--- src/rtl/block_tokenizer.sv ---
// block_tokenizer: splits a byte stream into words, classifies BEGIN/END/OTHER and queues tokens
// Defining BLOCK_TOKENIZER_WS_SEP_EN makes tab, LF and CR separators alongside space.
module block_tokenizer #(
  parameter int FIFO_DEPTH = 4,
  parameter int LEN_W = 8
) (
  input  logic             clk,
  input  logic             reset,
  input  logic             in_valid,
  output logic             in_ready,
  input  logic [7:0]       in,
  input  logic             eos,
  output logic             tok_valid,
  input  logic             tok_ready,
  output logic [1:0]       tok_type,
  output logic [LEN_W-1:0] tok_len,
  output logic [15:0]      word_count
);
  localparam int AW = $clog2(FIFO_DEPTH);
  typedef enum logic [3:0] {S_IDLE, S_B, S_BE, S_BEG, S_BEGI, S_BEGIN, S_E, S_EN, S_END, S_OTHER} state_t;
  state_t st, st_nx;
  logic [LEN_W-1:0] len, len_nx, push_len;
  logic [1:0] push_type;
  logic push, pop, accept, is_sep;
  logic [7:0] c;
  logic [LEN_W+1:0] mem [FIFO_DEPTH];
  logic [AW-1:0] wp, rp;
  logic [AW:0] cnt;
  function automatic logic [1:0] kind(input state_t s);
    return s == S_BEGIN ? 2'b01 : s == S_END ? 2'b10 : 2'b00;
  endfunction
`ifdef BLOCK_TOKENIZER_WS_SEP_EN
  assign is_sep = in == 8'h20 || in == 8'h09 || in == 8'h0a || in == 8'h0d;
`else
  assign is_sep = in == 8'h20;
`endif
  assign c = (in >= "A" && in <= "Z") ? (in | 8'h20) : in;
  assign in_ready = cnt != (AW+1)'(FIFO_DEPTH);
  assign tok_valid = cnt != '0;
  assign accept = in_valid && in_ready;
  assign pop = tok_valid && tok_ready;
  assign tok_type = tok_valid ? mem[rp][LEN_W+1:LEN_W] : 2'b00;
  assign tok_len = tok_valid ? mem[rp][LEN_W-1:0] : '0;
  always_comb begin
    st_nx = st;
    len_nx = len;
    push = 1'b0;
    push_type = 2'b00;
    push_len = len;
    if (accept && is_sep) begin
      st_nx = S_IDLE;
      len_nx = '0;
      push = st != S_IDLE;
      push_type = kind(st);
    end else if (accept) begin
      case (st)
        S_IDLE:  st_nx = c == "b" ? S_B : c == "e" ? S_E : S_OTHER;
        S_B:     st_nx = c == "e" ? S_BE : S_OTHER;
        S_BE:    st_nx = c == "g" ? S_BEG : S_OTHER;
        S_BEG:   st_nx = c == "i" ? S_BEGI : S_OTHER;
        S_BEGI:  st_nx = c == "n" ? S_BEGIN : S_OTHER;
        S_E:     st_nx = c == "n" ? S_EN : S_OTHER;
        S_EN:    st_nx = c == "d" ? S_END : S_OTHER;
        default: st_nx = S_OTHER;
      endcase
      len_nx = len == '1 ? len : len + 1'b1;
      // eos closes the word that includes this byte
      if (eos) begin
        push = 1'b1;
        push_type = kind(st_nx);
        push_len = len_nx;
        st_nx = S_IDLE;
        len_nx = '0;
      end
    end
  end
  always_ff @(posedge clk or negedge reset) begin
    if (!reset) begin
      st <= S_IDLE;
      len <= '0;
      word_count <= '0;
      wp <= '0;
      rp <= '0;
      cnt <= '0;
    end else begin
      st <= st_nx;
      len <= len_nx;
      if (push) word_count <= word_count + 16'd1;
      if (push) wp <= wp + 1'b1;
      if (pop) rp <= rp + 1'b1;
      if (push != pop) cnt <= push ? cnt + 1'b1 : cnt - 1'b1;
    end
  end
  always_ff @(posedge clk)
    if (push) mem[wp] <= {push_type, push_len};
endmodule

--- config.mk ---
export PLATFORM = ihp-sg13g2
export DESIGN_NAME = block_tokenizer
export DESIGN_NICKNAME = d
export VERILOG_FILES = /design/src/rtl/block_tokenizer.sv
export SDC_FILE = /design/constraint.sdc
export NUM_CORES = 1
export LEC_CHECK = 0
export BUFFER_PORTS_ARGS = -buffer_cell sg13g2_buf_2
export CORE_ASPECT_RATIO = 1.5
export CORE_MARGIN = 35
export CORE_UTILIZATION = 53
export DETAILED_ROUTE_END_ITERATION = 16
export PLACE_DENSITY_LB_ADDON = 0.1
export SYNTH_ARGS = -nofsm -noshare
export SYNTH_HDL_FRONTEND = slang
export SYNTH_SLANG_ARGS = --single-unit
--- constraint.sdc ---
create_clock -name clk -period 1.5 [get_ports clk]
set_input_delay 0.3 -clock clk [delete_from_list [all_inputs] [get_ports clk]]
set_output_delay 0.3 -clock clk [all_outputs]
set_load 0.005 [all_outputs]
==> out/metrics.yaml, run 1 <==
layout_commonest_cell: "dfrbpq_1"
power_frac_clock_pct: 33.0
drive_above_1_share_pct: 17.4
routed-via-count: 2975
power_mw: 6.87
synth_ff_type: "dfrbpq_1"
final-seq-area_sq_um: 3680
r2r_cells: 6
status: "complete, but fails checks"
worstSetupEndpointType: "register"
min_path_type: "primary input to register"
clk_pin_slew_ns: 0.03
worstPathRequired_ns: 1.67
ys_seq_elements: 75
die_w_microns: 166
dieArea_sq_um: 35600
ir_drop_v: 0.00623
combPwrFrac_pct: 17.8
routedWlPerCell_microns: 24.9
final.fill_count: 620
worst_pin_slew_ns: 0.239
fmax_mhz: 719
finalCriticalPeriod_ns: 1.39
skew_ns: 0.00694
syn_to_final_growth_pct: 22.8
netlist_area_sq_um: 7360
drt_iter0_markers: 151
core_area_sq_um: 13400
min_from: "tok_ready"
placed_cells: 489
tap-cell-count: 0
startpoint_type: "register"
final_cell_mix: "73 x dfrbpq_1, 46 x buf_2, 43 x mux2_1, 43 x buf_1, 40 x tiehi"
route.final.wire_length_microns: 12700
power.internal_mw: 5.52
crit_type: "register to register"
arrival_ns: 1.57
grt_max_degree: 17
grt_pass1_wl_microns: 20000
diodes: 0
num_rows: 37
reg2reg_slack_ns: 0.11
min_path_cells: 3
instances_no_fill: 511
dp_slack_ns: -0.113
hold_violations: 0
drc: 0
syn_avg_cell_area_sq_um: 19.5
synthCells: 378
clkSinkCount: 75
p_switching_mw: 1.34
start_util_pct: 54.8
insertion_delay_ns: 0.29
slew_headroom_pct: 90.5
rsz0062_at_grt: "no"
drv_fanout: 1
io_buffers: 40
slew_viol_final: 0
p_seq_share_pct: 49.2
yosysWarnings: 1
io_pins: 41
worstReg2RegEnd: "mem[3][5]$_DFFE_PP_"
timing.hold.ws_ns: 0.225
root_buffer: "buf_8"
gp_congestion: 0.512
numCtsBuffers: 17
via_per_inst: 5.82
hpwlAfterDp_microns: 10000
yosysSeqAreaShare_pct: 49.9
violations: "fanout limit"
drtAntennaViolNets: 0
antenna_found_initial: 0
cts_buffer_depth: 2
setup_violations: 0
grt_overflow: 0
dr.pass1.iters: 4
grt_pass1_vias: 3006
fin_ws_ns: 0.108
power_density_nw_per_um2: 760
crit_start: "len[2]$_DFFE_PN0P_"
cap_violations: 0
postCtsSetupBuffers: 0
crit_end: "mem[3][5]$_DFFE_PP_"
h-tree-depth: 4
tns_ns: 0
crit_fanout: 8
swShare_pct: 19.6
p_leak_nw: 340
tritoncts: "built"
chipHeight_microns: 214
multi_input_area_sq_um: 3240
post-route-period-util_pct: 92.8
gr-usage-all-layers_pct: 4.98
synth_cell_types: 34
regToRegStartpoint: "len[2]$_DFFE_PN0P_"
fin_nets: 521
## how the worst min path moves through the flow
stage | endpoint
CTS | rp[1]$_DFFE_PN0P_
detailed placement | word_count[15]$_DFFE_PN0P_
global route | rp[0]$_DFFE_PN0P_
global placement | word_count[15]$_DFFE_PN0P_
finish | rp[0]$_DFFE_PN0P_
floorplan | word_count[15]$_DFFE_PN0P_
## stage by stage
step | area, sq um | util (%)
detailed placement | 8250 | 61.5
global route | 9040 | 67.3
finish | 9040 | 67.3
CTS | 9030 | 67.2
global placement | 8250 | 61.5
floorplan | 7650 | -
## kinds of logic (layout without fill, tap and decap cells)
family	Yosys count	in the layout	share of synthesized area (%)
multiplexers	53	53	15.8
buffers and inverters	51	145	6.16
flip-flops	75	75	49.9
XOR/XNOR	21	21	4.14
AND/OR/NAND/NOR	122	122	15.8
other	1	40	0.0986
AO/OA/AOI/OAI	55	55	8.11
## power groups by stage
stage / logic (mW) / registers (mW) / clock network, mW
6_report: 1.22 / 3.38 / 2.27
3_3_place_gp: 1.22 / 3.39 / 0
3_5_place_dp: 1.24 / 3.40 / 0
4_1_cts: 1.24 / 3.37 / 2.30
5_1_grt: 1.33 / 3.42 / 2.39
2_1_floorplan: 0.951 / 3.29 / 0
## Yosys cell counts, drive strengths merged (10+ instances only)
cell type	n	share of area [%]
dfrbpq	75	50
mux2	43	11
buf	29	4.5
a21oi	22	3.2
inv	22	1.6
nand2	18	1.9
o21ai	16	2.0
xnor2	16	3.2
nor2	15	1.5
nor3	14	1.7
nand2b	13	1.6
nor2b	13	1.6
mux4	10	5.2
## flip-flops by register name, summed over array words and instances (netlist names)
name	cells
rp	2
cnt	3
st	4
len	8
wp	2
word_count	16
mem	40
## critical path: stages, from the launching register on
cell and delay (ns):
dfrbpq_1 0.22, and4_1 0.21, and4_1 0.23, nand2_2 0.15, and2_1 0.18, a21oi_2 0.15
mux2_1 0.13
## metal layers
metal / up-vias / part of all wire (%) / GRT usage (%) / routed length, microns
Metal2: 1328 / 58 / 13.6 / 7370
Metal5: - / 0 / 0 / 0
Metal3: 34 / 40 / 7.10 / 5090
Metal4: 0 / 2.2 / 0 / 286
Metal1: 1613 / - / - / -
## cell type report
cell class | instances | share of cell area (%)
Inverter | 22 | 1.32
Multi-Input combinational cell | 251 | 35.8
Clock buffer | 17 | 8.29
Clock inverter | 5 | 0.301
Tie cell | 40 | 3.21
Sequential cell | 75 | 40.7
Timing Repair Buffer | 101 | 10.4
## repair_timing
item | 4_1_cts | 5_1_grt
endpoints found under the setup margin | 0 | 10
gates resized for setup | 0 | 4
hold buffers | 0 | 0
(Power assumes the default switching activity.)
==> inputs of run 2 (changes only) <==
--- a/config.mk
+++ b/config.mk
@@ -6,9 +6,11 @@
 export NUM_CORES = 1
 export LEC_CHECK = 0
 export BUFFER_PORTS_ARGS = -buffer_cell sg13g2_buf_2
+export CELL_PAD_IN_SITES_DETAIL_PLACEMENT = 1
+export CELL_PAD_IN_SITES_GLOBAL_PLACEMENT = 2
 export CORE_ASPECT_RATIO = 1.5
 export CORE_MARGIN = 35
-export CORE_UTILIZATION = 53
+export CORE_UTILIZATION = 38
 export DETAILED_ROUTE_END_ITERATION = 16
 export PLACE_DENSITY_LB_ADDON = 0.1
 export SYNTH_ARGS = -nofsm -noshare
==> run 2 against run 1 <==
  * The run still ends with fanout limit unresolved
  * Sequential power barely moved
  * Register-to-register slack better by 0.03 ns
  * Routed wire length rose by 14%
  * Fmax grew 0.55%
  * Die area up 24%
  * First-iteration DRC count is 12% lower
  * Via count increased by 2.9%
  * Critical path type is now register to primary output
  * Clock-buffer cell count did not move
  * Cell count is 1.2% higher
  * Flip-flop and latch count unchanged
  * Combinational power barely moved
  * Global-route usage is 0.38 points lower
==> out/metrics.yaml, run 2 (synthesis results as in run 1) <==
status: "complete, but fails checks"
violations: "fanout limit"
h-tree-depth: 4  # unchanged
swShare_pct: 20.0  # +0.41 points
top_regs: "mem x40, word_count x16, len x8"
diodes: 0  # unchanged
via_per_inst: 5.92  # +1.7%
final.fill_count: 1239  # +100%
hpwlAfterDp_microns: 11800  # +17%
layout_commonest_cell: "dfrbpq_1"
dp_slack_ns: -0.111  # +0.00211 ns
grt_max_degree: 17  # unchanged
drc: 0  # unchanged
start_util_pct: 39.1  # -16 points
skew_ns: 0.00491  # -0.00203 ns
largest_reg_flops: 40  # unchanged
startpoint_type: "register"
routedWlPerCell_microns: 28.2  # +13%
timing.hold.ws_ns: 0.232  # +0.00751 ns
ir_drop_v: 0.0125  # +100%
crit_type: "register to primary output"
routed-via-count: 3060  # +2.9%
final_cell_mix: "74 x dfrbpq_1, 49 x buf_1, 47 x buf_2, 43 x mux2_1, 40 x tiehi"
fin_ws_ns: 0.116  # +0.00763 ns
core_area_sq_um: 18800  # +40%
r2r_cells: 8  # +2
p_switching_mw: 1.38  # +2.6%
grt_overflow: 0  # unchanged
io_pins: 41  # unchanged
dieArea_sq_um: 44200  # +24%
antenna_found_initial: 0  # unchanged
root_buffer: "buf_8"
drtAntennaViolNets: 0  # unchanged
min_path_cells: 3  # unchanged
io_buffers: 40  # unchanged
tap-cell-count: 0  # unchanged
arrival_ns: 1.08  # -0.49 ns
p_leak_nw: 624  # +84%
hold_buffers: 0  # unchanged
min_path_type: "primary input to register"
rsz0062_at_grt: "no"
power.internal_mw: 5.52  # about the same
crit_fanout: 7  # -1
slew_viol_final: 0  # unchanged
num_rows: 44  # +19%
slew_headroom_pct: 90.0  # -0.50 points
cap_violations: 0  # unchanged
grt_pass1_vias: 3382  # +13%
grt_pass1_wl_microns: 22900  # +14%
gp_congestion: 0.511  # -0.31%
setup_violations: 0  # unchanged
hold_violations: 0  # unchanged
insertion_delay_ns: 0.30  # about the same
die_w_microns: 184  # +10%
route.final.wire_length_microns: 14600  # +14%
fmax_mhz: 723  # +0.55%
power_frac_clock_pct: 33.0  # about the same
gr-usage-all-layers_pct: 4.60  # -0.38 points
drv_fanout: 1  # unchanged
fin_nets: 527  # +1.2%
post-route-period-util_pct: 92.3  # -0.51 points
power_density_nw_per_um2: 762  # +0.30%
drt_iter0_markers: 133  # -12%
worst_pin_slew_ns: 0.252  # +0.0125 ns
tritoncts: "built"
dr.pass1.iters: 6  # +2
chipHeight_microns: 240  # +12%
finalCriticalPeriod_ns: 1.38  # -0.00763 ns
worstSetupEndpointType: "primary output"
cts_buffer_depth: 2  # unchanged
syn_to_final_growth_pct: 23.0
clkSinkCount: 75  # unchanged
regMostFlops: "mem"
worstPathRequired_ns: 1.20  # -0.47 ns
combPwrFrac_pct: 18.1  # +0.3 points
numCtsBuffers: 17  # unchanged
clk_pin_slew_ns: 0.03  # about the same
p_seq_share_pct: 48.9  # -0.3 points
drive_above_1_share_pct: 16.6  # -0.78 points
run 2: path summary, 6_finish.rpt:
kind                                             from                         end  slack, ns
max in group asynchronous                       reset  word_count[14]$_DFFE_PN0P_       0.86
hold reg to reg            word_count[13]$_DFFE_PN0P_  word_count[13]$_DFFE_PN0P_       0.29
min in group asynchronous                       reset   word_count[9]$_DFFE_PN0P_       0.25
setup reg to reg                    st[2]$_DFFE_PN0P_         mem[3][8]$_DFFE_PP_       0.14
setup / recovery                    rp[0]$_DFFE_PN0P_                  tok_len[5]       0.12
hold / removal                              tok_ready           rp[1]$_DFFE_PN0P_       0.23
run 2: critical path, cell delays in order, from the launching register on:
cell	delay, ns
dfrbpq_2	0.26
buf_8	0.14
mux4_1	0.23
nor2b_1	0.08
buf_2	0.08
run 2: cell type report:
| class | instances | area [sq um] | area share, % |
|---|---|---|---|
| flip-flops and latches | 75 | 3680 | 40.6 |
| multi-input cells | 251 | 3230 | 35.6 |
| repair buffers | 107 | 969 | 10.7 |
| clock inverters | 5 | 27.2 | 0.300 |
| clock buffers | 17 | 749 | 8.27 |
| inverters | 22 | 120 | 1.32 |
| tie cells | 40 | 290 | 3.20 |
run 2: metrics by stage:
stage	power (mW)	util, %	std cells	setup TNS [ns]	instance area (sq um)
6_report	6.90	48.1	517	0	9060
3_3_place_gp	4.65	43.9	495	-2.30	8270
5_1_grt	7.19	48.1	517	0	9060
3_5_place_dp	4.67	43.9	495	-1.50	8270
2_1_floorplan	4.24	-	417	0	7650
4_1_cts	6.98	48.0	517	0	9050
run 2: power groups by stage:
stage | combinational [mW] | clock [mW] | sequential [mW]
finish | 1.25 | 2.28 | 3.38
global route | 1.37 | 2.41 | 3.42
CTS | 1.27 | 2.32 | 3.38
detailed placement | 1.27 | 0 | 3.40
global placement | 1.26 | 0 | 3.39
floorplan | 0.951 | 0 | 3.29
run 2: repair_timing:
action	4_1_cts	5_1_grt
endpoints found under the setup margin	7	6
cloned	0	0
gates resized for setup	1	2
setup buffers	0	0
run 2: routing by layer:
layer	part of all wire, %	vias to the layer above	GRT usage, %	wire, microns
Metal1	-	1635	-	-
Metal4	0.99	0	0	144
Metal3	41	18	6.79	5910
Metal5	0	-	0	0
Metal2	58	1407	12.1	8500
==> inputs of run 3 (changes only) <==
--- a/config.mk
+++ b/config.mk
@@ -10,7 +10,7 @@
 export CELL_PAD_IN_SITES_GLOBAL_PLACEMENT = 2
 export CORE_ASPECT_RATIO = 1.5
 export CORE_MARGIN = 35
-export CORE_UTILIZATION = 38
+export CORE_UTILIZATION = 42
 export DETAILED_ROUTE_END_ITERATION = 16
 export PLACE_DENSITY_LB_ADDON = 0.1
 export SYNTH_ARGS = -nofsm -noshare
==> constraint.sdc (replaced) <==
create_clock -name clk -period 1.47 [get_ports clk]
set_input_delay 0.294 -clock clk [delete_from_list [all_inputs] [get_ports clk]]
set_output_delay 0.294 -clock clk [all_outputs]
set_load 0.005 [all_outputs]
==> run 3 against run 2 <==
  * The run still ends with fanout limit unresolved
  * Critical path depth stayed put
  * Power is 2.1% higher
  * Clock-buffer cell count stayed put
  * Clock skew is 0.0012 ns lower
  * Worst hold slack worse by 0.0053 ns
  * Register-to-register slack hardly changed
  * Critical endpoint is now tok_len[2]
  * Combinational power is 5% higher
  * Global-route usage is 0.33 points higher
  * Die area is 6.4% lower
  * Design area is 0.64% higher
  * Cell count is 1.2% higher
==> out/metrics.yaml, run 3 (synthesis results as in run 1) <==
fin_nets: 533  # +1.1%
gr-usage-all-layers_pct: 4.93  # +0.33 points
worst_pin_slew_ns: 0.263  # +0.0111 ns
slew_headroom_pct: 89.5  # -0.44 points
insertion_delay_ns: 0.30  # about the same
die_w_microns: 178  # -3.0%
violations: "fanout limit"
root_buffer: "buf_8"
largest_reg_flops: 40  # unchanged
start_util_pct: 42.9  # +3.9 points
grt_max_degree: 17  # unchanged
slew_viol_final: 0  # unchanged
power_density_nw_per_um2: 773  # +1.4%
drv_fanout: 1  # unchanged
post-route-util_pct: 53.2  # +5.1 points
post-route-period-util_pct: 92.0
crit_type: "register to primary output"
min_path_type: "primary input to async pin"
final_cell_mix: "73 x dfrbpq_1, 55 x buf_1, 49 x buf_2, 43 x mux2_1, 40 x tiehi"
num_rows: 42  # -4.5%
grt_overflow: 0  # unchanged
p_leak_nw: 517  # -17%
layout_commonest_cell: "dfrbpq_1"
core_area_sq_um: 17100  # -9.0%
route.final.wire_length_microns: 14400  # -1.2%
grt_pass1_vias: 3347  # -1.0%
finalCriticalPeriod_ns: 1.35
grt_pass1_wl_microns: 22700  # -0.57%
dr.pass1.iters: 4  # -2
crit_start: "rp[0]$_DFFE_PN0P_"
fmax_mhz: 739
drive_above_1_share_pct: 17.0  # +0.38 points
placed_cells: 499  # +0.81%
syn_to_final_growth_pct: 23.8
status: "complete, but fails checks"
clkSinkCount: 75  # unchanged
dieArea_sq_um: 41300  # -6.4%
antenna_found_initial: 0  # unchanged
fin_ws_ns: 0.117  # +0.000947 ns
drt_iter0_markers: 112  # -16%
startpoint_type: "register"
hold_violations: 0  # unchanged
numCtsBuffers: 17  # unchanged
drtAntennaViolNets: 0  # unchanged
highest_layer: "Metal4"
top_regs: "mem x40, word_count x16, len x8"
instances_no_fill: 523  # +1.2%
tritoncts: "built"
cts_buffer_depth: 2  # unchanged
setup_violations: 0  # unchanged
wl_metal4_microns: 99  # -31%
worstSetupEndpointType: "primary output"
worstPathRequired_ns: 1.18  # -0.02 ns
crit_fanout: 8  # +1
routed-wl-metal3_microns: 5460  # -7.7%
regToRegStartpoint: "st[1]$_DFFE_PN0P_"
cap_violations: 0  # unchanged
io_pins: 41  # unchanged
h-tree-depth: 4  # unchanged
metal2Wirelength_microns: 8820  # +3.8%
tap-cell-count: 0  # unchanged
arrival_ns: 1.06  # -0.02 ns
rsz0062_at_grt: "no"
ir_drop_v: 0.00747  # -40%
hpwlAfterDp_microns: 11600  # -1.4%
hold_buffers: 0  # unchanged
drc: 0  # unchanged
dp_slack_ns: -0.188  # -0.0766 ns
clk_pin_slew_ns: 0.03  # about the same
skew_ns: 0.00367  # -0.00124 ns
gp_congestion: 0.501  # -2.0%
regMostFlops: "mem"
routedWlPerCell_microns: 27.5  # -2.3%
final.fill_count: 1099  # -11%
final-seq-area_sq_um: 3680  # about the same
via_per_inst: 5.72  # -3.3%
routed-via-count: 2993  # -2.2%
chipHeight_microns: 232  # -3.5%
diodes: 0  # unchanged
multi_input_area_sq_um: 3240  # +0.45%
io_buffers: 40  # unchanged
==> run 3: cell types whose count changed in the layout (fill, tap and decap cells not counted) <==
cell and delta:
buf_1 +6, dfrbpq_1 -1, dfrbpq_2 +1, nor3_2 +2
buf_2 +2, buf_8 +1, nor3_1 -2, buf_4 -3
==> run 3: final cells by class <==
cell class | instances | area share [%]
multi-input cells | 251 | 35.6
clock inverters | 5 | 0.299
tie cells | 40 | 3.18
repair buffers | 113 | 11.1
inverters | 22 | 1.31
clock buffers | 17 | 8.22
flip-flops and latches | 75 | 40.3
==> run 3: worst max-delay path, cell delays in order (launching register included) <==
cell and delay, ns:
dfrbpq_2 0.24, buf_8 0.13, mux4_1 0.24, nor2b_1 0.08, buf_2 0.08
==> run 3: repair_timing <==
action | CTS | global route
setup buffers | 0 | 2
resized for setup | 2 | 2
setup endpoints to repair | 9 | 6
pin swaps | 0 | 1
==> run 3: final timing paths <==
| check | end | slack [ns] | cells past startpoint |
|---|---|---|---|
| worst max register to register | mem[3][9]$_DFFE_PP_ | 0.14 | 6 |
| max in group asynchronous | len[0]$_DFFE_PN0P_ | 0.93 | 2 |
| worst min-delay path | word_count[13]$_DFFE_PN0P_ | 0.23 | 1 |
| worst max-delay path | tok_len[2] | 0.12 | 4 |
| min in group clk | rp[0]$_DFFE_PN0P_ | 0.23 | 3 |
| worst min register to register | word_count[15]$_DFFE_PN0P_ | 0.27 | 1 |
==> run 3: power breakdown <==
part | internal (mW) | switching, mW
Combinational | 0.797 | 0.515
Sequential | 3.22 | 0.205
Clock | 1.64 | 0.670
==> run 3: metal layers <==
metal | global-route usage (%) | vias up
Metal4 | 0 | 0
Metal2 | 13.5 | 1344
Metal3 | 6.89 | 6
Metal5 | 0 | -
Metal1 | - | 1643
==> run 3: stage by stage <==
stage	total power [mW]	TNS [ns]	hold slack (ns)	area, sq um
after detailed placement	4.78	-7.67	0.269	8310
after global routing	7.34	0	0.211	9120
after CTS	7.12	0	0.199	9090
after global placement	4.75	-6.87	0.267	8310
final	7.05	0	0.227	9120
after floorplan	4.33	-0.0946	0.264	7670
